This run uses the IHP SG13G2 PDK with a modified .lib file. The gates' delay, capacitance and power values were changed, so the results differ from those of the original IHP SG13G2. The other PDK files (.lef, .gds, wire RC) are unchanged.

===== src/rtl/coin_acceptor_if.sv =====
// Coin-slot bundle: raw sensor levels and control in, clean coin pulses and bookkeeping out.
// The acceptor uses the slave view; whoever drives the sensors uses the master view.
interface coin_acceptor_if;
  logic       raw_ci1, raw_ci5, raw_ci10, raw_ci50, raw_ci100;
  logic       accept;
  logic       clr;
  logic       ci1, ci5, ci10, ci50, ci100;
  logic       coin_valid;
  logic [7:0] coin_value;
  logic       rej;
  logic       busy;
  logic [7:0] total;
  logic       sat;
  logic       lost;

  modport master (
    output raw_ci1, raw_ci5, raw_ci10, raw_ci50, raw_ci100, accept, clr,
    input  ci1, ci5, ci10, ci50, ci100, coin_valid, coin_value, rej, busy, total, sat, lost
  );

  modport slave (
    input  raw_ci1, raw_ci5, raw_ci10, raw_ci50, raw_ci100, accept, clr,
    output ci1, ci5, ci10, ci50, ci100, coin_valid, coin_value, rej, busy, total, sat, lost
  );
endinterface


===== src/rtl/coin_acceptor.sv =====
// Debounces five coin sensors and serialises coins into one-cycle pulses, DEBOUNCE_CYCLES+3 edges after raw rise.
// No backpressure: coins queue in one pending bit per channel; a repeat on a full bit is dropped and flagged lost.
module coin_acceptor #(
  parameter int DEBOUNCE_CYCLES = 16,
  parameter int GAP_CYCLES      = 2
) (
  input  logic           clk_sys,
  input  logic           rst,
  coin_acceptor_if.slave bus
);

  localparam int CW = $clog2(DEBOUNCE_CYCLES);
  localparam int GW = $clog2(GAP_CYCLES + 1);
  localparam logic [CW-1:0] CNT_LAST = CW'(DEBOUNCE_CYCLES - 1);
  localparam logic [GW-1:0] GAP_LOAD = GW'(GAP_CYCLES);

  typedef enum logic {S_IDLE, S_GAP} state_t;

  logic [4:0]    raw;
  logic [4:0]    meta_q, sync_q;
  logic [4:0]    deb_q, deb_d;
  logic [4:0]    det, acc_det;
  logic [CW-1:0] cnt_q [5];
  logic [CW-1:0] cnt_d [5];

  state_t        state_q, state_d;
  logic [GW-1:0] gap_q, gap_d;
  logic [4:0]    pend_q, pend_d;
  logic [4:0]    sel, pulse_q;
  logic          emit;
  logic [7:0]    value_d, value_q;
  logic [7:0]    total_q, total_d;
  logic [8:0]    sum9;
  logic          rej_q, rej_d;
  logic          sat_q, sat_d;
  logic          lost_q, lost_d;
  logic          lost_evt;

  // Bit 0 is the 1-yuan slot so the lowest set bit is also the highest priority.
  assign raw = {bus.raw_ci100, bus.raw_ci50, bus.raw_ci10, bus.raw_ci5, bus.raw_ci1};

  always_comb begin
    deb_d = deb_q;
    det   = '0;
    for (int i = 0; i < 5; i++) begin
      cnt_d[i] = '0;
      if (sync_q[i] != deb_q[i]) begin
        if (cnt_q[i] == CNT_LAST) begin
          deb_d[i] = sync_q[i];
          det[i]   = sync_q[i];
        end else begin
          cnt_d[i] = cnt_q[i] + CW'(1);
        end
      end
    end
  end

  always_comb begin
    state_d = state_q;
    gap_d   = gap_q;
    sel     = '0;
    emit    = 1'b0;
    case (state_q)
      S_IDLE: begin
        if (|pend_q) begin
          emit    = 1'b1;
          sel     = pend_q & (~pend_q + 5'd1);
          state_d = S_GAP;
          gap_d   = GAP_LOAD;
        end
      end
      default: begin
        gap_d = gap_q - GW'(1);
        if (gap_q == GW'(1)) state_d = S_IDLE;
      end
    endcase

    case (sel)
      5'b00001: value_d = 8'd1;
      5'b00010: value_d = 8'd5;
      5'b00100: value_d = 8'd10;
      5'b01000: value_d = 8'd50;
      5'b10000: value_d = 8'd100;
      default:  value_d = 8'd0;
    endcase

    // A detection on the bit being emitted this edge simply re-arms it.
    acc_det  = det & {5{bus.accept}};
    pend_d   = (pend_q & ~sel) | acc_det;
    lost_evt = |(acc_det & pend_q & ~sel);
    rej_d    = (|det) & ~bus.accept;

    sum9    = {1'b0, total_q} + {1'b0, value_d};
    total_d = total_q;
    sat_d   = sat_q;
    if (bus.clr) begin
      total_d = value_d;
      sat_d   = 1'b0;
    end else if (emit) begin
      if (sum9[8]) begin
        total_d = 8'hFF;
        sat_d   = 1'b1;
      end else begin
        total_d = sum9[7:0];
      end
    end
    lost_d = (lost_q & ~bus.clr) | lost_evt;
  end

  always_ff @(posedge clk_sys) begin
    if (rst) begin
      meta_q  <= '0;
      sync_q  <= '0;
      deb_q   <= '0;
      for (int i = 0; i < 5; i++) cnt_q[i] <= '0;
      state_q <= S_IDLE;
      gap_q   <= '0;
      pend_q  <= '0;
      pulse_q <= '0;
      value_q <= '0;
      total_q <= '0;
      rej_q   <= 1'b0;
      sat_q   <= 1'b0;
      lost_q  <= 1'b0;
    end else begin
      meta_q  <= raw;
      sync_q  <= meta_q;
      deb_q   <= deb_d;
      for (int i = 0; i < 5; i++) cnt_q[i] <= cnt_d[i];
      state_q <= state_d;
      gap_q   <= gap_d;
      pend_q  <= pend_d;
      pulse_q <= sel;
      value_q <= value_d;
      total_q <= total_d;
      rej_q   <= rej_d;
      sat_q   <= sat_d;
      lost_q  <= lost_d;
    end
  end

  assign bus.ci1        = pulse_q[0];
  assign bus.ci5        = pulse_q[1];
  assign bus.ci10       = pulse_q[2];
  assign bus.ci50       = pulse_q[3];
  assign bus.ci100      = pulse_q[4];
  assign bus.coin_valid = |pulse_q;
  assign bus.coin_value = value_q;
  assign bus.rej        = rej_q;
  assign bus.busy       = (|pend_q) | (gap_q != '0);
  assign bus.total      = total_q;
  assign bus.sat        = sat_q;
  assign bus.lost       = lost_q;

endmodule


===== src/flat_wrapper.sv =====
// flat-port wrapper written by rule: the top's interface ports become plain ports
module coin_acceptor_flat 
#(
  parameter int DEBOUNCE_CYCLES = 16,
  parameter int GAP_CYCLES      = 2
)
  (clk_sys, rst, bus_raw_ci1, bus_raw_ci5, bus_raw_ci10, bus_raw_ci50, bus_raw_ci100, bus_accept, bus_clr, bus_ci1, bus_ci5, bus_ci10, bus_ci50, bus_ci100, bus_coin_valid, bus_coin_value, bus_rej, bus_busy, bus_total, bus_sat, bus_lost);
  coin_acceptor_if bus_i ();
  input  logic clk_sys;
  input  logic rst;
  input wire logic [$bits(bus_i.raw_ci1)-1:0] bus_raw_ci1;
  input wire logic [$bits(bus_i.raw_ci5)-1:0] bus_raw_ci5;
  input wire logic [$bits(bus_i.raw_ci10)-1:0] bus_raw_ci10;
  input wire logic [$bits(bus_i.raw_ci50)-1:0] bus_raw_ci50;
  input wire logic [$bits(bus_i.raw_ci100)-1:0] bus_raw_ci100;
  input wire logic [$bits(bus_i.accept)-1:0] bus_accept;
  input wire logic [$bits(bus_i.clr)-1:0] bus_clr;
  output wire logic [$bits(bus_i.ci1)-1:0] bus_ci1;
  output wire logic [$bits(bus_i.ci5)-1:0] bus_ci5;
  output wire logic [$bits(bus_i.ci10)-1:0] bus_ci10;
  output wire logic [$bits(bus_i.ci50)-1:0] bus_ci50;
  output wire logic [$bits(bus_i.ci100)-1:0] bus_ci100;
  output wire logic [$bits(bus_i.coin_valid)-1:0] bus_coin_valid;
  output wire logic [$bits(bus_i.coin_value)-1:0] bus_coin_value;
  output wire logic [$bits(bus_i.rej)-1:0] bus_rej;
  output wire logic [$bits(bus_i.busy)-1:0] bus_busy;
  output wire logic [$bits(bus_i.total)-1:0] bus_total;
  output wire logic [$bits(bus_i.sat)-1:0] bus_sat;
  output wire logic [$bits(bus_i.lost)-1:0] bus_lost;
  assign bus_i.raw_ci1 = bus_raw_ci1;
  assign bus_i.raw_ci5 = bus_raw_ci5;
  assign bus_i.raw_ci10 = bus_raw_ci10;
  assign bus_i.raw_ci50 = bus_raw_ci50;
  assign bus_i.raw_ci100 = bus_raw_ci100;
  assign bus_i.accept = bus_accept;
  assign bus_i.clr = bus_clr;
  assign bus_ci1 = bus_i.ci1;
  assign bus_ci5 = bus_i.ci5;
  assign bus_ci10 = bus_i.ci10;
  assign bus_ci50 = bus_i.ci50;
  assign bus_ci100 = bus_i.ci100;
  assign bus_coin_valid = bus_i.coin_valid;
  assign bus_coin_value = bus_i.coin_value;
  assign bus_rej = bus_i.rej;
  assign bus_busy = bus_i.busy;
  assign bus_total = bus_i.total;
  assign bus_sat = bus_i.sat;
  assign bus_lost = bus_i.lost;
  coin_acceptor #(.DEBOUNCE_CYCLES(DEBOUNCE_CYCLES), .GAP_CYCLES(GAP_CYCLES)) u_core (.clk_sys(clk_sys), .rst(rst), .bus(bus_i));
endmodule

===== config.mk =====
export PLATFORM = ihp-sg13g2
export DESIGN_NAME = coin_acceptor_flat
export DESIGN_NICKNAME = d
export VERILOG_FILES = /design/src/rtl/coin_acceptor_if.sv /design/src/rtl/coin_acceptor.sv /design/src/flat_wrapper.sv
export SDC_FILE = /design/constraint.sdc
export NUM_CORES = 1
export LEC_CHECK = 0
export BUFFER_PORTS_ARGS = -buffer_cell sg13g2_buf_2
export CAP_MARGIN = 20
export CORE_AREA = 22 22 137 197
export CTS_BUF_LIST = sg13g2_buf_4
export CTS_CLUSTER_SIZE = 4
export DETAILED_ROUTE_END_ITERATION = 16
export DIE_AREA = 0 0 159 219
export HOLD_SLACK_MARGIN = 0.06
export LIB_FILES = /design/modified/sg13g2_stdcell_typ_1p20V_25C.lib
export PLACE_DENSITY = 0.57
export SLEW_MARGIN = 10
export SYNTH_ARGS = -nofsm -noshare
export SYNTH_HDL_FRONTEND = slang
export SYNTH_SLANG_ARGS = --single-unit

===== constraint.sdc =====
create_clock -name clk_sys -period 2.8 [get_ports clk_sys]
set_input_delay 0.14 -clock clk_sys [delete_from_list [all_inputs] [get_ports clk_sys]]
set_output_delay 0.14 -clock clk_sys [all_outputs]
set_load 0.01 [all_outputs]

===== ihp-sg13g2_excerpts/config.mk =====
# Some lines of ihp-sg13g2/config.mk
# A value set with ?= is a default, which the design's own settings replace.
export DONT_USE_CELLS += \
sg13g2_lgcp_1 \
sg13g2_sighold \
sg13g2_slgcp_1 \
sg13g2_dfrbp_2
export IO_PLACER_V ?= Metal2
export IO_PLACER_H ?= Metal3
export MIN_ROUTING_LAYER    ?= Metal2
export MAX_ROUTING_LAYER    ?= Metal5

===== ihp-sg13g2_excerpts/tech.lef =====
# Some lines of ihp-sg13g2/lef/sg13g2_tech.lef
LAYER Metal2
  TYPE ROUTING ;
  DIRECTION VERTICAL ;
  PITCH 0.48 ;
  WIDTH 0.20 ;
END Metal2
LAYER Metal3
  TYPE ROUTING ;
  DIRECTION HORIZONTAL ;
  PITCH 0.42 ;
  WIDTH 0.20 ;
END Metal3
LAYER Metal4
  TYPE ROUTING ;
  DIRECTION VERTICAL ;
  PITCH 0.48 ;
  WIDTH 0.20 ;
END Metal4
LAYER Metal5
  TYPE ROUTING ;
  DIRECTION HORIZONTAL ;
  PITCH 0.42 ;
  WIDTH 0.20 ;
END Metal5
# Some lines of ihp-sg13g2/lef/sg13g2_stdcell.lef
SITE CoreSite
  CLASS CORE ;
  SIZE 0.48 BY 3.78 ;
END CoreSite

===== ihp-sg13g2_excerpts/setRC.tcl =====
# Some lines of ihp-sg13g2/setRC.tcl
# Resistance in kohm and capacitance in pF, per um of wire. Final timing uses extracted values instead.
set_layer_rc -layer Metal2 -resistance 2.53519E-03 -capacitance 1.69121E-04
set_layer_rc -layer Metal3 -resistance 1.54329E-03 -capacitance 1.82832E-04
set_layer_rc -layer Metal4 -resistance 6.31424E-04 -capacitance 1.66454E-04
set_layer_rc -layer Metal5 -resistance 6.84051E-04 -capacitance 8.57431E-05
set_wire_rc -signal -resistance 2.07259E-03 -capacitance 1.73072E-04
set_wire_rc -clock -resistance 2.48603E-03 -capacitance 1.44812E-04

===== ihp-sg13g2_excerpts/modified/cells.lib =====
/* Modified .lib (not the original IHP SG13G2 values) */
/* An excerpt, not the whole library; the values are the modified ones that the flow read. Cells:
   for some kinds of gate, the type with the most total area after synthesis of the first run. Some
   cells of the worst setup path after layout of the first run are included. Delay tables are given
   for some arcs of that path, cut to the rows and columns near its slews and loads. Where several
   tables fit an arc's edges, the slowest sets its delay; tables that set no delay on this path are
   left out. Further tables are examples, with their first few index points only. Everything else is
   left out. */
/* /design/modified/sg13g2_stdcell_typ_1p20V_25C.lib (modified) */
library (sg13g2_stdcell_typ_1p20V_25C) {
  delay_model : table_lookup;
  capacitive_load_unit (1,pf);
  leakage_power_unit : "1pW";
  time_unit : "1ns";
  voltage_unit : "1V";
  input_threshold_pct_fall : 50;
  input_threshold_pct_rise : 50;
  nom_voltage : 1.2;
  output_threshold_pct_fall : 50;
  output_threshold_pct_rise : 50;
  slew_lower_threshold_pct_fall : 20;
  slew_lower_threshold_pct_rise : 20;
  slew_upper_threshold_pct_fall : 80;
  slew_upper_threshold_pct_rise : 80;
  power_lut_template (POWER_7x7ds1) {
    variable_1 : input_transition_time;
    variable_2 : total_output_net_capacitance;
  }
  lu_table_template (TIMING_DELAY_7x7ds1) {
    variable_1 : input_net_transition;
    variable_2 : total_output_net_capacitance;
  }
  power_lut_template (passive_POWER_7x1ds1) {
    variable_1 : input_transition_time;
  }
  cell (sg13g2_a21oi_1) {
    area : 9.072;
    cell_leakage_power : 127.069;
    pin (Y) {
      direction : "output";
      function : "!((A1*A2)+B1)";
      timing () {
        related_pin : "A2";
        timing_sense : negative_unate;
        timing_type : combinational;
        cell_fall (TIMING_DELAY_7x7ds1) {
          index_1 ("0.0966, 0.174, 0.3294");
          index_2 ("0.001, 0.0234, 0.039");
          values ( \
            "0.0493171, 0.119396, 0.163284", \
            "0.06219, 0.141388, 0.187042", \
            "0.0800945, 0.177655, 0.228613" \
          );
        }
      }
      internal_power () {
        related_pin : "B1";
        rise_power (POWER_7x7ds1) {
          index_1 ("0.0186, 0.0966");
          index_2 ("0.001, 0.0234");
          values ( \
            "0.00136696, 0.0016397", \
            "0.00133073, 0.00148801" \
          );
        }
      }
    }
    pin (A1) {
      direction : "input";
      capacitance : 0.00400851;
    }
    pin (A2) {
      direction : "input";
      capacitance : 0.00405582;
    }
    pin (B1) {
      direction : "input";
      capacitance : 0.00382813;
    }
  }
  cell (sg13g2_a22oi_1) {
    area : 10.8486;
    pin (Y) {
      direction : "output";
      function : "!((A1*A2)+(B1*B2))";
      timing () {
        related_pin : "B2";
        timing_sense : negative_unate;
        timing_type : combinational;
        when : "(A1 * !A2)";
        cell_fall (TIMING_DELAY_7x7ds1) {
          index_1 ("0.0186, 0.0966");
          index_2 ("0.001, 0.0234, 0.039");
          values ( \
            "0.0235298, 0.0873854, 0.130925", \
            "0.0406982, 0.115885, 0.159895" \
          );
        }
      }
    }
    pin (A1) {
      direction : "input";
      capacitance : 0.0041278;
    }
    pin (A2) {
      direction : "input";
      capacitance : 0.00411727;
    }
    pin (B1) {
      direction : "input";
      capacitance : 0.00404037;
    }
    pin (B2) {
      direction : "input";
      capacitance : 0.00401047;
    }
  }
  cell (sg13g2_and2_1) {
    area : 9.072;
    cell_leakage_power : 253.202;
    pin (X) {
      direction : "output";
      function : "(A*B)";
      timing () {
        related_pin : "A";
        timing_sense : positive_unate;
        timing_type : combinational;
        cell_fall (TIMING_DELAY_7x7ds1) {
          index_1 ("0.0966, 0.174");
          index_2 ("0.001, 0.0234");
          values ( \
            "0.0737488, 0.120744", \
            "0.0908995, 0.139209" \
          );
        }
      }
    }
    pin (A) {
      direction : "input";
      capacitance : 0.0033816;
    }
    pin (B) {
      direction : "input";
      capacitance : 0.00337304;
    }
  }
  cell (sg13g2_buf_1) {
    area : 7.2576;
    cell_leakage_power : 179.817;
    pin (X) {
      direction : "output";
      function : "A";
      timing () {
        related_pin : "A";
        timing_sense : positive_unate;
        timing_type : combinational;
        cell_rise (TIMING_DELAY_7x7ds1) {
          index_1 ("0.174, 0.3294, 0.6408");
          index_2 ("0.0234, 0.039, 0.0648");
          values ( \
            "0.105883, 0.132893, 0.177493", \
            "0.125676, 0.152635, 0.197034", \
            "0.154385, 0.181113, 0.225455" \
          );
        }
      }
    }
    pin (A) {
      direction : "input";
      capacitance : 0.00301031;
    }
  }
  cell (sg13g2_dfrbpq_1) {
    area : 48.9888;
    cell_leakage_power : 944.455;
    pin (Q) {
      direction : "output";
      function : "IQ";
      timing () {
        related_pin : "CLK";
        timing_sense : non_unate;
        timing_type : rising_edge;
        cell_fall (TIMING_DELAY_7x7ds1) {
          index_1 ("0.0186, 0.0966");
          index_2 ("0.0234, 0.039, 0.0648");
          values ( \
            "0.144291, 0.168174, 0.207593", \
            "0.170329, 0.194306, 0.233704" \
          );
        }
      }
    }
    pin (CLK) {
      direction : "input";
      capacitance : 0.00285277;
      internal_power () {
        rise_power (passive_POWER_7x1ds1) {
          index_1 ("0.0186, 0.0966");
          values ( \
            "0.0104945, 0.0101275" \
          );
        }
      }
    }
    pin (D) {
      direction : "input";
      capacitance : 0.00146221;
    }
    pin (RESET_B) {
      direction : "input";
      capacitance : 0.00523926;
    }
    ff (IQ,IQN) {
      clear : "RESET_B'";
      clocked_on : "CLK";
      next_state : "D";
    }
  }
  cell (sg13g2_inv_1) {
    area : 5.4432;
    cell_leakage_power : 104.585;
    pin (Y) {
      direction : "output";
      function : "!(A)";
      timing () {
        related_pin : "A";
        timing_sense : negative_unate;
        timing_type : combinational;
        cell_rise (TIMING_DELAY_7x7ds1) {
          index_1 ("0.0186, 0.0966");
          index_2 ("0.001, 0.0234");
          values ( \
            "0.0180969, 0.0747093", \
            "0.0350534, 0.112094" \
          );
        }
      }
    }
    pin (A) {
      direction : "input";
      capacitance : 0.00321154;
    }
  }
  cell (sg13g2_mux2_1) {
    area : 18.144;
    cell_leakage_power : 364.582;
    pin (X) {
      direction : "output";
      function : "(!S*A0)+(S*A1)";
      timing () {
        related_pin : "A0";
        timing_sense : positive_unate;
        timing_type : combinational;
        cell_rise (TIMING_DELAY_7x7ds1) {
          index_1 ("0.0186, 0.0966");
          index_2 ("0.001, 0.0234");
          values ( \
            "0.0552114, 0.104564", \
            "0.0800298, 0.129615" \
          );
        }
      }
    }
    pin (A0) {
      direction : "input";
      capacitance : 0.00314202;
    }
    pin (A1) {
      direction : "input";
      capacitance : 0.00325961;
    }
    pin (S) {
      direction : "input";
      capacitance : 0.00570685;
    }
  }
  cell (sg13g2_nand2_1) {
    area : 7.2576;
    cell_leakage_power : 129.181;
    pin (Y) {
      direction : "output";
      function : "!(A*B)";
    }
    pin (A) {
      direction : "input";
      capacitance : 0.00294365;
    }
    pin (B) {
      direction : "input";
      capacitance : 0.00303768;
    }
  }
  cell (sg13g2_nand2_2) {
    area : 10.8864;
    pin (Y) {
      direction : "output";
      function : "!(A*B)";
      timing () {
        related_pin : "A";
        timing_sense : negative_unate;
        timing_type : combinational;
        cell_fall (TIMING_DELAY_7x7ds1) {
          index_1 ("0.0186, 0.0966");
          index_2 ("0.001, 0.0468");
          values ( \
            "0.0233176, 0.107929", \
            "0.0408779, 0.142703" \
          );
        }
      }
    }
    pin (A) {
      direction : "input";
      capacitance : 0.00570345;
    }
    pin (B) {
      direction : "input";
      capacitance : 0.00582739;
    }
  }
  cell (sg13g2_nor2_1) {
    area : 7.2576;
    cell_leakage_power : 148.433;
    pin (Y) {
      direction : "output";
      function : "!(A+B)";
      internal_power () {
        related_pin : "B";
        rise_power (POWER_7x7ds1) {
          index_1 ("0.0186, 0.0966, 0.174");
          index_2 ("0.001, 0.0234, 0.039");
          values ( \
            "0.00223291, 0.00265055, 0.00265306", \
            "0.00214952, 0.00239736, 0.00243286", \
            "0.00230356, 0.00237525, 0.00239428" \
          );
        }
      }
    }
    pin (A) {
      direction : "input";
      capacitance : 0.00273661;
    }
    pin (B) {
      direction : "input";
      capacitance : 0.00262715;
    }
  }
  cell (sg13g2_nor4_1) {
    area : 10.8864;
    pin (Y) {
      direction : "output";
      function : "!(A+B+C+D)";
      timing () {
        related_pin : "A";
        timing_sense : negative_unate;
        timing_type : combinational;
        cell_rise (TIMING_DELAY_7x7ds1) {
          index_1 ("0.0186, 0.0966, 0.174");
          index_2 ("0.001, 0.0234");
          values ( \
            "0.118187, 0.390254", \
            "0.143984, 0.416846", \
            "0.161172, 0.436542" \
          );
        }
      }
    }
    pin (A) {
      direction : "input";
      capacitance : 0.00268807;
    }
    pin (B) {
      direction : "input";
      capacitance : 0.0027027;
    }
    pin (C) {
      direction : "input";
      capacitance : 0.0026751;
    }
    pin (D) {
      direction : "input";
      capacitance : 0.00254933;
    }
  }
  cell (sg13g2_o21ai_1) {
    area : 9.072;
    cell_leakage_power : 246.948;
    pin (Y) {
      direction : "output";
      function : "!((A1+A2)*B1)";
      timing () {
        related_pin : "A1";
        timing_sense : negative_unate;
        timing_type : combinational;
        cell_rise (TIMING_DELAY_7x7ds1) {
          index_1 ("0.0186, 0.0966");
          index_2 ("0.001, 0.0234, 0.039");
          values ( \
            "0.0501311, 0.16772, 0.248238", \
            "0.0715112, 0.192024, 0.272754" \
          );
        }
      }
    }
    pin (A1) {
      direction : "input";
      capacitance : 0.00330412;
    }
    pin (A2) {
      direction : "input";
      capacitance : 0.00327379;
    }
    pin (B1) {
      direction : "input";
      capacitance : 0.00314544;
    }
  }
  cell (sg13g2_or2_1) {
    area : 9.072;
    cell_leakage_power : 130.98;
    pin (X) {
      direction : "output";
      function : "(A+B)";
      timing () {
        related_pin : "A";
        timing_sense : positive_unate;
        timing_type : combinational;
        cell_rise (TIMING_DELAY_7x7ds1) {
          index_1 ("0.0186, 0.0966, 0.174");
          index_2 ("0.001, 0.0234, 0.039");
          values ( \
            "0.0529847, 0.115001, 0.155828", \
            "0.0879186, 0.150426, 0.191303", \
            "0.110447, 0.173772, 0.21461" \
          );
        }
      }
    }
    pin (A) {
      direction : "input";
      capacitance : 0.00244406;
    }
    pin (B) {
      direction : "input";
      capacitance : 0.00227415;
    }
  }
  cell (sg13g2_tiehi) {
    area : 7.2576;
    cell_leakage_power : 103.358;
    pin (L_HI) {
      direction : "output";
      function : "1";
    }
  }
  cell (sg13g2_xor2_1) {
    area : 14.5152;
    cell_leakage_power : 271.681;
    pin (X) {
      direction : "output";
      function : "(A^B)";
      timing () {
        related_pin : "A";
        timing_sense : non_unate;
        timing_type : combinational;
        cell_rise (TIMING_DELAY_7x7ds1) {
          index_1 ("0.0186, 0.0966");
          index_2 ("0.001, 0.0234, 0.039");
          values ( \
            "0.0546154, 0.17732, 0.261361", \
            "0.0812258, 0.208103, 0.292417" \
          );
        }
      }
    }
    pin (A) {
      direction : "input";
      capacitance : 0.00505584;
    }
    pin (B) {
      direction : "input";
      capacitance : 0.00451934;
    }
  }
}

Results with the modified .lib:
======== Word level (Yosys, flattened, before mapping) ========
Memories as Yosys holds them, arrays and structs flattened.
Index checks and enable logic that the tools add are counted.
storage, ports and cells
  bits in registers ....................... 47
  bits in latches ......................... 0
  memory bits (writable) .................. 20
  bits in read-only memories .............. 0
  input port bits ......................... 9
  output and inout bits ................... 26
  logic and storage cells ................. 114
  memories ................................ 1
operators by class
  $add $sub $neg .......................... 8
  multipliers ............................. 0
  divide/modulo/power cells ............... 0
  order comparisons ....................... 0
  equal/unequal tests ..................... 16
  shift-type cells ........................ 0
  mux-type cells .......................... 40
  bitwise gates (word level) .............. 19
  reductions and logical operators ........ 14
memory list
  name          words  bits a word  read ports  clocked after Yosys merged registers in  write ports  line                 source
  u_core.cnt_q  5      4            5           0                                        5            coin_acceptor.sv:23  logic [CW-1:0] cnt_q [5];
operators with widths
  cell                   count
  $mux W4                15
  $pmux W7 S5            1
  $and A5 B5 Y5          5
  $mux W8                3
  $add A4 B1 Y4 const B  5
  $eq A4 B4 Y1 const B   5
  $reduce_or A5 Y1       4
  $mux W1                17
  $reduce_and A2 Y1      6
  $mux W5                2
  $not A5 Y5             2
  $add A8 B7 Y9          1
  $or A1 B1 Y1           7
  $reduce_bool A2 Y1     3
  $add A5 B1 Y5 const B  1
  $eq A5 B1 Y1 const B   1
  $eq A5 B2 Y1 const B   1
  $eq A5 B3 Y1 const B   1
  $eq A5 B4 Y1 const B   1
  $eq A5 B5 Y1 const B   1
  $ne A1 B1 Y1           5
  $or A5 B5 Y5           1
  $mux W2                2
  $and A1 B1 Y1          2
  4 further kinds        5

======== Longest topological paths before layout ========
Gate-level depths: netlist of the first run.
  word-level depth ........................ 11
  gate-level depth with buffers ........... 10
  depth with buffers taken out ............ 8

======== Worst setup path before layout of the first run ========
Ideal clock, no wire load.
  path kind ............................... flip-flop to flip-flop
  from .................................... register u_core.pend_q[1]
  to ...................................... register u_core.total_q[6] (netlist: u_core.bus.total[6])
  library setup time ...................... 0.089 ns
  arrival ................................. 1.029 ns
  slack ................................... 1.682 ns
  stages on the path, launching flop included .. 10
  buffers on the path ..................... 1
  clock period less this slack ............ 1.118 ns
  path through ............................ dfrbpq_1 > or4_1 > buf_2 > and2_1 > nand4_1 > a21o_1 > and2_2 > a221oi_1 > xnor2_1 > a221oi_1
on the way
  cells in the longest elaborated chain, start to end .. 11
  elaborated cells on any way between the ends .. 19
ends and longest elaborated chain
  what                                  line                  source
  from (decl)                           coin_acceptor.sv:28   logic [4:0] pend_q, pend_d;
  from (signal assigned)                coin_acceptor.sv:132  pend_q <= pend_d;
  $not A5 Y5                            coin_acceptor.sv:67   sel = pend_q & (~pend_q + 5'd1);
  $add A5 B1 Y5                         coin_acceptor.sv:67
  $and A5 B5 Y5                         coin_acceptor.sv:67
  $mux W5                               coin_acceptor.sv:65   if (|pend_q) begin
  $mux W5                               coin_acceptor.sv:63   case (state_q)
  $eq A5 B5 Y1 (tied with other cells)  coin_acceptor.sv:78   case (sel)
  $pmux W7 S5                           coin_acceptor.sv:78
  $add A8 B7 Y9                         coin_acceptor.sv:93   sum9 = {1'b0, total_q} + {1'b0, value_d};
  $mux W8                               coin_acceptor.sv:100  if (sum9[8]) begin
  $mux W8                               coin_acceptor.sv:99   end else if (emit) begin
  $mux W8                               coin_acceptor.sv:96   if (bus.clr) begin
  to (signal assigned)                  coin_acceptor.sv:135  total_q <= total_d;
  to (decl)                             coin_acceptor.sv:32   logic [7:0] total_q, total_d;
Parallel ways exist; a longest one is shown, timed or not. The select of a mux whose other input is x is not followed.
A chain may end at the register's enable or synchronous reset.

======== Worst setup path in the final report of the first run ========
  from .................................... register u_core.pend_q[2]
  to ...................................... register u_core.total_q[2] (netlist: u_core.bus.total[2])
The elaborated chain is that of the path after synthesis.

======== Use of the excerpt's cells after synthesis of the first run ========
cells by type
  cell                           count  area (um^2)
  dfrbpq_1                       63     3086.3
  nor2_1                         42     304.8
  a21oi_1                        24     217.7
  xor2_1                         15     217.7
  nand2_1                        24     174.2
  o21ai_1                        14     127.0
  a22oi_1                        11     119.3
  inv_1                          17     92.5
  buf_1                          12     87.1
  or2_1                          9      81.6
  nor4_1                         6      65.3
  and2_1                         7      63.5
  mux2_1                         3      54.4
  nand2_2                        1      10.9
  tiehi                          1      7.3
  types not in the excerpt (20)  98     1095.9
  total                          347    5805.7

======== Cell delays on the worst setup path of the routed design of the first run ========
With extracted wires. A load is pins plus wire; the timer also models wire resistance, so a delay can differ from the table's value at that load.
launch
  path kind ............................... flip-flop to flip-flop
  clock arrival at the launching flip-flop .. 0.1823 ns
arcs
  cell      timing arc  edges       input wire delay (ns)  input transition (ns)  load capacitance (pF)  arc delay (ns)  arrival at the output (ns)
  dfrbpq_1  CLK->Q      rise->fall  0.0000                 0.0299                 0.0311                 0.1598          0.3422
  nor4_1    A->Y        fall->rise  0.0002                 0.0696                 0.0206                 0.3740          0.7163
  buf_1     A->X        rise->rise  0.0002                 0.3967                 0.0300                 0.1432          0.8598
  nand2_2   A->Y        rise->fall  0.0001                 0.0808                 0.0401                 0.1211          0.9810
  and2_1    A->X        fall->fall  0.0002                 0.1276                 0.0068                 0.0929          1.0741
  nor4_2    B->Y        fall->rise  0.0000                 0.0276                 0.0170                 0.2094          1.2835
  a21oi_1   A2->Y       rise->fall  0.0003                 0.2018                 0.0166                 0.1226          1.4063
  nand2_1   A->Y        fall->rise  0.0001                 0.0888                 0.0051                 0.0478          1.4542
  a22oi_1   B2->Y       rise->fall  0.0000                 0.0365                 0.0036                 0.0351          1.4893
  nor3_1    C->Y        fall->rise  0.0000                 0.0568                 0.0026                 0.0836          1.5729
at the end point
  arrival ................................. 1.5729 ns
  required time ........................... 2.8858 ns
  slack ................................... 1.3129 ns

Results with the modified .lib:
==> out/results.txt, run 1 <==
Post-Route Skew: 0.00959 ns
Final Util: 34.1%
GRT Util Overall: 4.08%
Largest net degree at the start of global routing: 17
Root buffer cell: buf_4
Full die area: 34800 sq um
Slew @ Worst Pin: 0.397 ns
Final cycle utilization of the critical path: 53.1%
Number of global-route vias before repair: 2542
Die H: 219 um
Tap cells: 0
Later-pin clock latency in the skew report: 0.18 ns
Sequential fraction of design power: 72.0%
Post-CTS Setup Inserts: 0
WP data arrival: 1.57 ns
Starting Density: 29.1%
Antenna violations before repair: 0
XOR/XNOR Fraction of Synth Area: 5.75%
Power, Total: 1.63 mW
Crit Path Max Fanout: 8
Core area: 19900 sq um
Area grow syn2layout: 17.2%
Failing checks: fanout limit
Mapped Area: 5810 sq um
HPWL after detailed placement: 7760 um
Switching Share: 15.7%
Post-synth top area share: 53.2%
Fill count: 1344
Peak VDD IR: 4.01 mV
CP Launch Type: flip-flop
Post-Syn Area per Cell: 16.7 sq um
Inserted Diodes: 0
PwrDens: 240 nW/um^2
Warnings from Yosys: 1
Fin nets: 472
Combinational Power Share: 2.7%
Sum of negative setup slack: 0 ns
Achievable frequency: 672 MHz
Seq/Total Area, Yosys: 53.2%
CTS tree: built
Wirelength per Cell: 21.5 um
Gr ovfl total: 0
Total wire length: 9930 um
Min-Delay Path Class: in2reg
Max-fanout violation count: 1
First-pass GRT wire length: 15900 um
GPL Wtd Cong: 0.512
Flop-to-flop setup slack: 1.31 ns
Reg clk slew, reported paths: 0.03 ns
Clock sinks: 63
Die W: 159 um
ANT nets after route: 0
Mux share of post-synthesis cell area: 0.938%
Status: finished, violations left
Power share of the clock group: 25.3%
RSZ-0062 raised after global routing: no
CP required: 2.89 ns
Drt via density: 5.53
Crit path time final: 1.49 ns
Buffer depth of the longest clock path: 2
Count of cell types in the netlist: 35
NetSw: 0.257 mW
Mapped Cells: 347
Rows: 46
TritonCTS Buffers: 17
Slew Limit Fails: 0
Final hold violations: 0
DR iter-0 viols: 131
First drt pass iteration count: 4
IO Count: 35
Number of buffers added on ports: 33
Crit. End Element: flip-flop
CP Class: reg2reg
Total number of vias: 2557
DR DRC count: 0
Final Setup Violations: 0
Internal: 1.37 mW
H-Tree Depth: 4
Flops & latches, synth: 63
Area leader, netlist: dfrbpq_1
Share of post-route cells with drive strength above 1: 11.9%
Post-synthesis simple-gate area fraction: 23.3%
Max cap viols: 0
Compound-Gate Fraction of Synth Area: 12.5%
Max_slew headroom: 84.2%
Leakage: 1480 nW
Largest family of logic cells by synthesized area: simple AND/OR/NAND/NOR gates
Dominant cells by area after synthesis: dfrbpq_1, nor2_1, xor2_1, a21oi_1, nand2_1
[stage by stage]
step / setup WS (ns) / cells / hold slack, ns / instance area [sq um]
after global placement: 1.38 / 443 / 0.188 / 6540
final: 1.31 / 462 / 0.0818 / 6800
after global routing: 1.17 / 462 / 0.0611 / 6800
after floorplan: 1.68 / 409 / 0.187 / 6260
after CTS: 1.32 / 461 / 0.0668 / 6790
after detailed placement: 1.33 / 443 / 0.191 / 6540
[sequential cells by signal (all words and copies together), names as in the netlist]
register,count
u_core.cnt_q,20
u_core.bus.total,8
u_core.bus.coin_value,6
u_core.deb_q,5
u_core.meta_q,5
u_core.pend_q,5
u_core.sync_q,5
u_core.pulse_q,3
u_core.gap_q,2
u_core.bus.lost,1
u_core.bus.rej,1
u_core.bus.sat,1
u_core.state_q,1
[layout make-up]
type	count	area [sq um]	area share [%]
multi-input combinational	249	2470	36.3
timing repair buffer	51	439	6.45
clock inverter	1	5.44	0.0800
sequential	63	3090	45.4
inverter	17	92.5	1.36
tie	64	464	6.83
clock buffer	17	247	3.63
[power groups by stage]
stage / sequential [mW] / clock [mW] / combinational [mW]
global placement: 1.18 / 0 / 0.0433
global route: 1.18 / 0.462 / 0.0516
finish: 1.18 / 0.412 / 0.0446
floorplan: 1.18 / 0 / 0.0287
detailed placement: 1.18 / 0 / 0.0432
CTS: 1.18 / 0.431 / 0.0434
[critical path: stages (launching register included)]
cell and delay (ns):
dfrbpq_1 0.16, nor4_1 0.37, buf_1 0.14, nand2_2 0.12
and2_1 0.09, nor4_2 0.21, a21oi_1 0.12, nand2_1 0.05
a22oi_1 0.04, nor3_1 0.08
[layer usage]
metal	track usage [%]	wire (um)	part of all wire, %
Metal4	0.0394	280	2.8
Metal2	11.5	5760	58
Metal3	5.53	3890	39
Metal5	0	0	0
[timing repair]
| item | 4_1_cts | 5_1_grt |
|---|---|---|
| gates resized for setup | 0 | 0 |
| endpoints found under the hold margin | 0 | 1 |
| endpoints found under the setup margin | 0 | 0 |
| hold buffers | 0 | 1 |
[placed cells by master, fill, tap and decap left out, types with 9 or more instances in the layout]
cell type | synthesis | layout
buf_4 | 1 | 17
xor2_1 | 15 | 15
buf_2 | 2 | 33
a221oi_1 | 10 | 10
or2_1 | 9 | 9
buf_1 | 12 | 17
nor3_1 | 13 | 13
nor2b_1 | 14 | 14
dfrbpq_1 | 63 | 63
a22oi_1 | 11 | 11
nand2_1 | 24 | 24
o21ai_1 | 14 | 14
nor2_1 | 42 | 42
inv_1 | 17 | 18
nand2b_1 | 11 | 11
tiehi | 1 | 63
nand3_1 | 11 | 11
a21oi_1 | 24 | 24
[synth_stat cells]
cell type / instances
tiehi: 1
nand3b_1: 1
or3_1: 1
and2_2: 1
nor3_1: 13
nor2_1: 42
or2_1: 9
buf_1: 12
or4_1: 2
dfrbpq_1: 63
nor4_2: 1
nor4_1: 6
mux2_1: 3
buf_4: 1
a21oi_2: 1
nand2_2: 1
a221oi_1: 10
and3_1: 2
nor2_2: 1
nand2b_1: 11
nand4_1: 8
nand3_1: 11
a21o_1: 8
tielo: 1
o21ai_1: 14
a22oi_1: 11
buf_2: 2
and2_1: 7
inv_1: 17
nand2_1: 24
nor2b_1: 14
xor2_1: 15
a21oi_1: 24
buf_8: 1
xnor2_1: 8
[path summary, 6_finish.rpt]
path | end | startpoint | depth (start not counted)
hold / removal | u_core.meta_q[2] | bus_raw_ci10 | 2
setup / recovery | u_core.bus.total[2] | u_core.pend_q[2] | 9
hold reg to reg | u_core.sync_q[2] | u_core.meta_q[2] | 1
setup reg to reg | u_core.bus.total[2] | u_core.pend_q[2] | 9
[cell families after synthesis]
group	count (synthesis)
multiplexers	3
AO/OA/AOI/OAI	68
other	2
AND/OR/NAND/NOR	155
XOR/XNOR	23
buffers and inverters	33
flip-flops	63
No activity file was read; power rests on OpenSTA's default activity.
==> run 2, diff against run 1 <==
==> constraint.sdc (replaced) <==
create_clock -name clk_sys -period 1.4 [get_ports clk_sys]
set_input_delay 0.07 -clock clk_sys [delete_from_list [all_inputs] [get_ports clk_sys]]
set_output_delay 0.07 -clock clk_sys [all_outputs]
set_load 0.01 [all_outputs]
Results with the modified .lib:
==> run 2 against run 1 <==
Compared with the run above:
- the flow still finishes with violations (fanout limit)
- die area unchanged
- global-route usage rose by 0.079 points
- non-clock buffer count rose by 16
- utilization up 0.94 points
- cell count rose by 3.5%
- setup slack worse by 1.2 ns
- first-iteration DRC count up 13%
- clock power is 100% higher
- critical path type unchanged
- highest routed layer unchanged
==> out/results.txt, run 2 (synthesis results as in run 1) <==
Status: finished, violations left
Failing checks: fanout limit
Power share of the clock group: 25.5%
Number of buffers added on ports: 33
Crit Path Max Fanout: 7
Area of the multi-input gates: 2480 sq um
Crit. End Element: flip-flop
ANT nets after route: 0
Hold endpoint: u_core.sync_q[3]
Buffer depth of the longest clock path: 2
Drt via density: 5.54
CP Class: reg2reg
Final hold violations: 0
Final Setup Violations: 0
Reg-to-reg endpoint: u_core.bus.total[6]
Largest net degree at the start of global routing: 17
Cells on Worst Hold Path: 1
Final Util: 35.0%
Fill count: 1313
PwrDens: 471 nW/um^2
GPL Wtd Cong: 0.513
Number of global-route vias before repair: 2677
Post-CTS Setup Inserts: 0
Clock sinks: 63
Leakage: 1470 nW
Worst setup startpoint: u_core.pend_q[2]
Antenna violations before repair: 0
Min-Delay Path Class: reg2reg
Max reg flops: 20
Total number of vias: 2647
WP data arrival: 1.35 ns
Later-pin clock latency in the skew report: 0.18 ns
First drt pass iteration count: 4
Rows: 46
Fin nets: 488
Worst r2r src: u_core.pend_q[2]
Full die area: 34800 sq um
First-pass GRT wire length: 16400 um
Max cap viols: 0
Max_slew headroom: 87.5%
DP Area: 6600 sq um
Core area: 19900 sq um
Peak VDD IR: 3.55 mV
Sequential fraction of design power: 71.4%
Post-layout instance count excluding filler cells: 478
Die W: 159 um
R2R cell count: 8
Internal: 2.76 mW
NetSw: 0.531 mW
Wirelength per Cell: 21.4 um
Worst hold start: u_core.meta_q[3]
DR iter-0 viols: 148
Slew @ Worst Pin: 0.312 ns
Starting Density: 29.1%
Post-Route Skew: 0.00373 ns
HPWL after detailed placement: 7960 um
CP Launch Type: flip-flop
CTS tree: built
TritonCTS Buffers: 17
Final cycle utilization of the critical path: 90.7%
Max-fanout violation count: 1
Switching Share: 16.1%
GRT Util Overall: 4.16%
Area grow syn2layout: 20.4%
Sequential Area: 3090 sq um
CP required: 1.48 ns
Flop-to-flop setup slack: 0.13 ns
Commonest non-fill, non-tap cells in the layout: dfrbpq_1, tiehi, nor2_1
Design Area, Final: 6990 sq um
Inserted Diodes: 0
RSZ-0062 raised after global routing: no
DR DRC count: 0
H-Tree Depth: 4
Crit path time final: 1.27 ns
Power, Total: 3.29 mW
Achievable frequency: 787 MHz
Slew Limit Fails: 0
Gr ovfl total: 0
Post-Place Cells: 452
Share of post-route cells with drive strength above 1: 11.7%
Largest Register: u_core.cnt_q
IO Count: 35
Root buffer cell: buf_4
Tap cells: 0
Reg clk slew, reported paths: 0.02 ns
Sum of negative setup slack: 0 ns
Die H: 219 um
Total wire length: 10300 um
Combinational Power Share: 3.1%
## run 2: cell types whose count changed in the layout (fill, tap and decap cells not counted)
cell / before / now
nor3_1: 13 / 12
buf_1: 17 / 26
nor3_2: 0 / 1
dlygate4sd3_1: 1 / 8
## run 2: worst max-delay path, cell delays in order, from the launching register on
cell and delay, ns:
dfrbpq_1 0.18, or4_1 0.18, and2_1 0.11, nand4_1 0.21
a21o_1 0.13, and2_2 0.10, a221oi_1 0.10, xnor2_1 0.08
a221oi_1 0.09
## run 2: metal layers
metal | vias to the layer above | global-route usage, % | wire [um]
Metal5 | - | 0 | 0
Metal3 | 77 | 5.58 | 3840
Metal2 | 1123 | 11.7 | 5890
Metal4 | 0 | 0.158 | 524
Metal1 | 1447 | - | -
## run 2: worst max-delay path by stage
stage / end / slack (ns) / depth (start not counted)
after global routing: u_core.bus.total[6] / 0.03 / 8
after floorplan: u_core.bus.total[6] / 0.28 / 9
final: u_core.bus.total[6] / 0.13 / 8
after detailed placement: u_core.bus.total[2] / 0.13 / 9
after CTS: u_core.bus.total[2] / 0.12 / 9
after global placement: u_core.bus.total[2] / 0.17 / 9
## run 2: power groups by stage
stage | logic (mW) | registers [mW] | clock network (mW)
5_1_grt | 0.115 | 2.35 | 0.952
4_1_cts | 0.0992 | 2.35 | 0.883
3_5_place_dp | 0.0863 | 2.37 | 0
6_report | 0.101 | 2.35 | 0.841
3_3_place_gp | 0.0856 | 2.37 | 0
2_1_floorplan | 0.0574 | 2.37 | 0
## run 2: area by class of cell
| class | count | area share [%] |
|---|---|---|
| timing repair buffer | 67 | 8.85 |
| tie | 64 | 6.64 |
| sequential | 63 | 44.1 |
| inverter | 17 | 1.32 |
| multi-input combinational | 249 | 35.4 |
| clock inverter | 1 | 0.0779 |
| clock buffer | 17 | 3.53 |
## run 2: stage by stage
step / hold slack, ns / setup WS, ns
global route: 0.196 / 0.0323
detailed placement: 0.189 / 0.128
floorplan: 0.118 / 0.282
global placement: 0.188 / 0.170
finish: 0.193 / 0.130
CTS: 0.192 / 0.123
## run 2: what timing repair did
item,4_1_cts,5_1_grt
endpoints found under the hold margin,11,0
setup endpoints to repair,0,1
resized for setup,0,1
hold buffers,8,0
==> run 3, diff against run 2 <==
--- a/config.mk
+++ b/config.mk
@@ -7,14 +7,14 @@
 export LEC_CHECK = 0
 export BUFFER_PORTS_ARGS = -buffer_cell sg13g2_buf_2
 export CAP_MARGIN = 20
-export CORE_AREA = 22 22 137 197
+export CORE_AREA = 22 22 107 152
 export CTS_BUF_LIST = sg13g2_buf_4
 export CTS_CLUSTER_SIZE = 4
 export DETAILED_ROUTE_END_ITERATION = 16
-export DIE_AREA = 0 0 159 219
+export DIE_AREA = 0 0 129 174
 export HOLD_SLACK_MARGIN = 0.06
 export LIB_FILES = /design/modified/sg13g2_stdcell_typ_1p20V_25C.lib
-export PLACE_DENSITY = 0.57
+export PLACE_DENSITY = 0.88
 export SLEW_MARGIN = 10
 export SYNTH_ARGS = -nofsm -noshare
 export SYNTH_HDL_FRONTEND = slang
Results with the modified .lib:
==> run 3 against run 2 <==
Compared with the run above:
- the run still ends with fanout limit unresolved
- flip-flop and latch count is the same
- combinational power hardly changed
- hold slack gained 0.0013 ns
- setup slack improved by 0.0063 ns
==> out/results.txt, run 3 (synthesis results as in run 1) <==
Total number of vias: 2664
Commonest non-fill, non-tap cells in the layout: dfrbpq_1, tiehi, nor2_1
Slew @ Worst Pin: 0.320 ns
CTS tree: built
Metal4 routed WL: 646 um
Failing checks: fanout limit
Reg-to-reg endpoint: u_core.bus.total[6]
Crit Path Max Fanout: 7
Final cycle utilization of the critical path: 90.3%
Largest net degree at the start of global routing: 17
Starting Density: 53.5%
TritonCTS Buffers: 17
ANT nets after route: 0
Flop-to-flop setup slack: 0.14 ns
Fill count: 568
Peak VDD IR: 3.20 mV
Max-fanout violation count: 1
Antenna violations before repair: 0
Die W: 129 um
Tap cells: 0
Final Util: 64.1%
Worst r2r src: u_core.pend_q[2]
Leakage: 475 nW
Status: finished, violations left
Max reg flops: 20
Clock sinks: 63
Core area: 10900 sq um
Largest Register: u_core.cnt_q
Post-CTS sizing: 0
Die H: 174 um
Total wire length: 9530 um
Root buffer cell: buf_4
First drt pass iteration count: 4
Reg clk slew, reported paths: 0.02 ns
Drt via density: 5.61
Later-pin clock latency in the skew report: 0.17 ns
Max layer used: Metal4
WP data arrival: 1.35 ns
Worst hold start: u_core.meta_q[4]
Crit. End Element: flip-flop
Slew Limit Fails: 0
Number of buffers added on ports: 33
DRT Metal2 WL: 5460 um
Share of post-route cells with drive strength above 1: 11.8%
RSZ-0062 raised after global routing: no
Min-Delay Path Class: reg2reg
CP Class: reg2reg
DR DRC count: 0
First-pass GRT wire length: 15400 um
Area of the multi-input gates: 2470 sq um
CP required: 1.48 ns
Final Setup Violations: 0
HPWL after detailed placement: 7420 um
Number of global-route vias before repair: 2520
Sequential Area: 3090 sq um
Sum of negative setup slack: 0 ns
DP Area: 6560 sq um
Max cap viols: 0
Area grow syn2layout: 19.9%
Final hold violations: 0
Inserted Diodes: 0
Metal3 routed WL: 3420 um
GRT Util Overall: 6.17%
Cells on Worst Hold Path: 1
Gr ovfl total: 0
Max_slew headroom: 87.2%
R2R cell count: 8
Fin nets: 485
Hold endpoint: u_core.sync_q[4]
Design Area, Final: 6960 sq um
GPL Wtd Cong: 0.487
Achievable frequency: 791 MHz
PwrDens: 467 nW/um^2
Rows: 34
Power, Total: 3.26 mW
CP Launch Type: flip-flop
Post-Route Skew: 0.00337 ns
IO Count: 35
DR iter-0 viols: 145
Full die area: 22400 sq um
Buffer depth of the longest clock path: 2
H-Tree Depth: 4
Wirelength per Cell: 20.1 um
Crit path time final: 1.26 ns
==> run 3: how the worst max path moves through the flow <==
stage / start / to / slack [ns]
after CTS: u_core.pend_q[3] / u_core.bus.total[5] / 0.12
after floorplan: u_core.pend_q[1] / u_core.bus.total[6] / 0.28
after global placement: u_core.pend_q[3] / u_core.bus.total[5] / 0.18
final: u_core.pend_q[2] / u_core.bus.total[6] / 0.14
after detailed placement: u_core.pend_q[3] / u_core.bus.total[5] / 0.13
after global routing: u_core.pend_q[2] / u_core.bus.total[6] / 0.07
==> run 3: repair_timing <==
| action | 4_1_cts | 5_1_grt |
|---|---|---|
| endpoints found under the setup margin | 0 | 3 |
| setup buffers | 0 | 2 |
| hold buffers | 8 | 0 |
| endpoints found under the hold margin | 11 | 0 |
==> run 3: metrics by stage <==
| stage | cells | hold slack, ns | worst slack, ns |
|---|---|---|---|
| after detailed placement | 447 | 0.173 | 0.125 |
| final | 475 | 0.195 | 0.136 |
| after global placement | 447 | 0.170 | 0.176 |
| after CTS | 473 | 0.198 | 0.116 |
| after floorplan | 409 | 0.118 | 0.282 |
| after global routing | 475 | 0.197 | 0.0678 |
==> run 3: cell type report <==
cell class / instances / area share [%]
tie cells: 64 / 6.67
multi-input cells: 249 / 35.5
inverters: 17 / 1.33
flip-flops and latches: 63 / 44.3
clock inverters: 1 / 0.0782
clock buffers: 17 / 3.54
repair buffers: 64 / 8.60
==> run 3: where the power goes <==
group          total (mW)  internal [mW]  switching, mW
clock               0.804          0.381          0.422
combinational      0.0993         0.0370         0.0622
sequential           2.35           2.34         0.0108
total                3.26           2.76          0.495
==> run 3: per-layer routing <==
layer   vias to the layer above  GRT usage, %
Metal1                     1442             -
Metal2                     1113          18.0
Metal3                      109          7.72
Metal4                        0        0.0821
Metal5                        -             0
==> run 3: critical path, cell delays in order, from the launching register on <==
cell and delay [ns]:
dfrbpq_1 0.16, or4_1 0.29, and3_1 0.11, a22oi_1 0.13, a21o_1 0.12, and2_2 0.12, a221oi_1 0.06, xnor2_1 0.10
a221oi_1 0.09
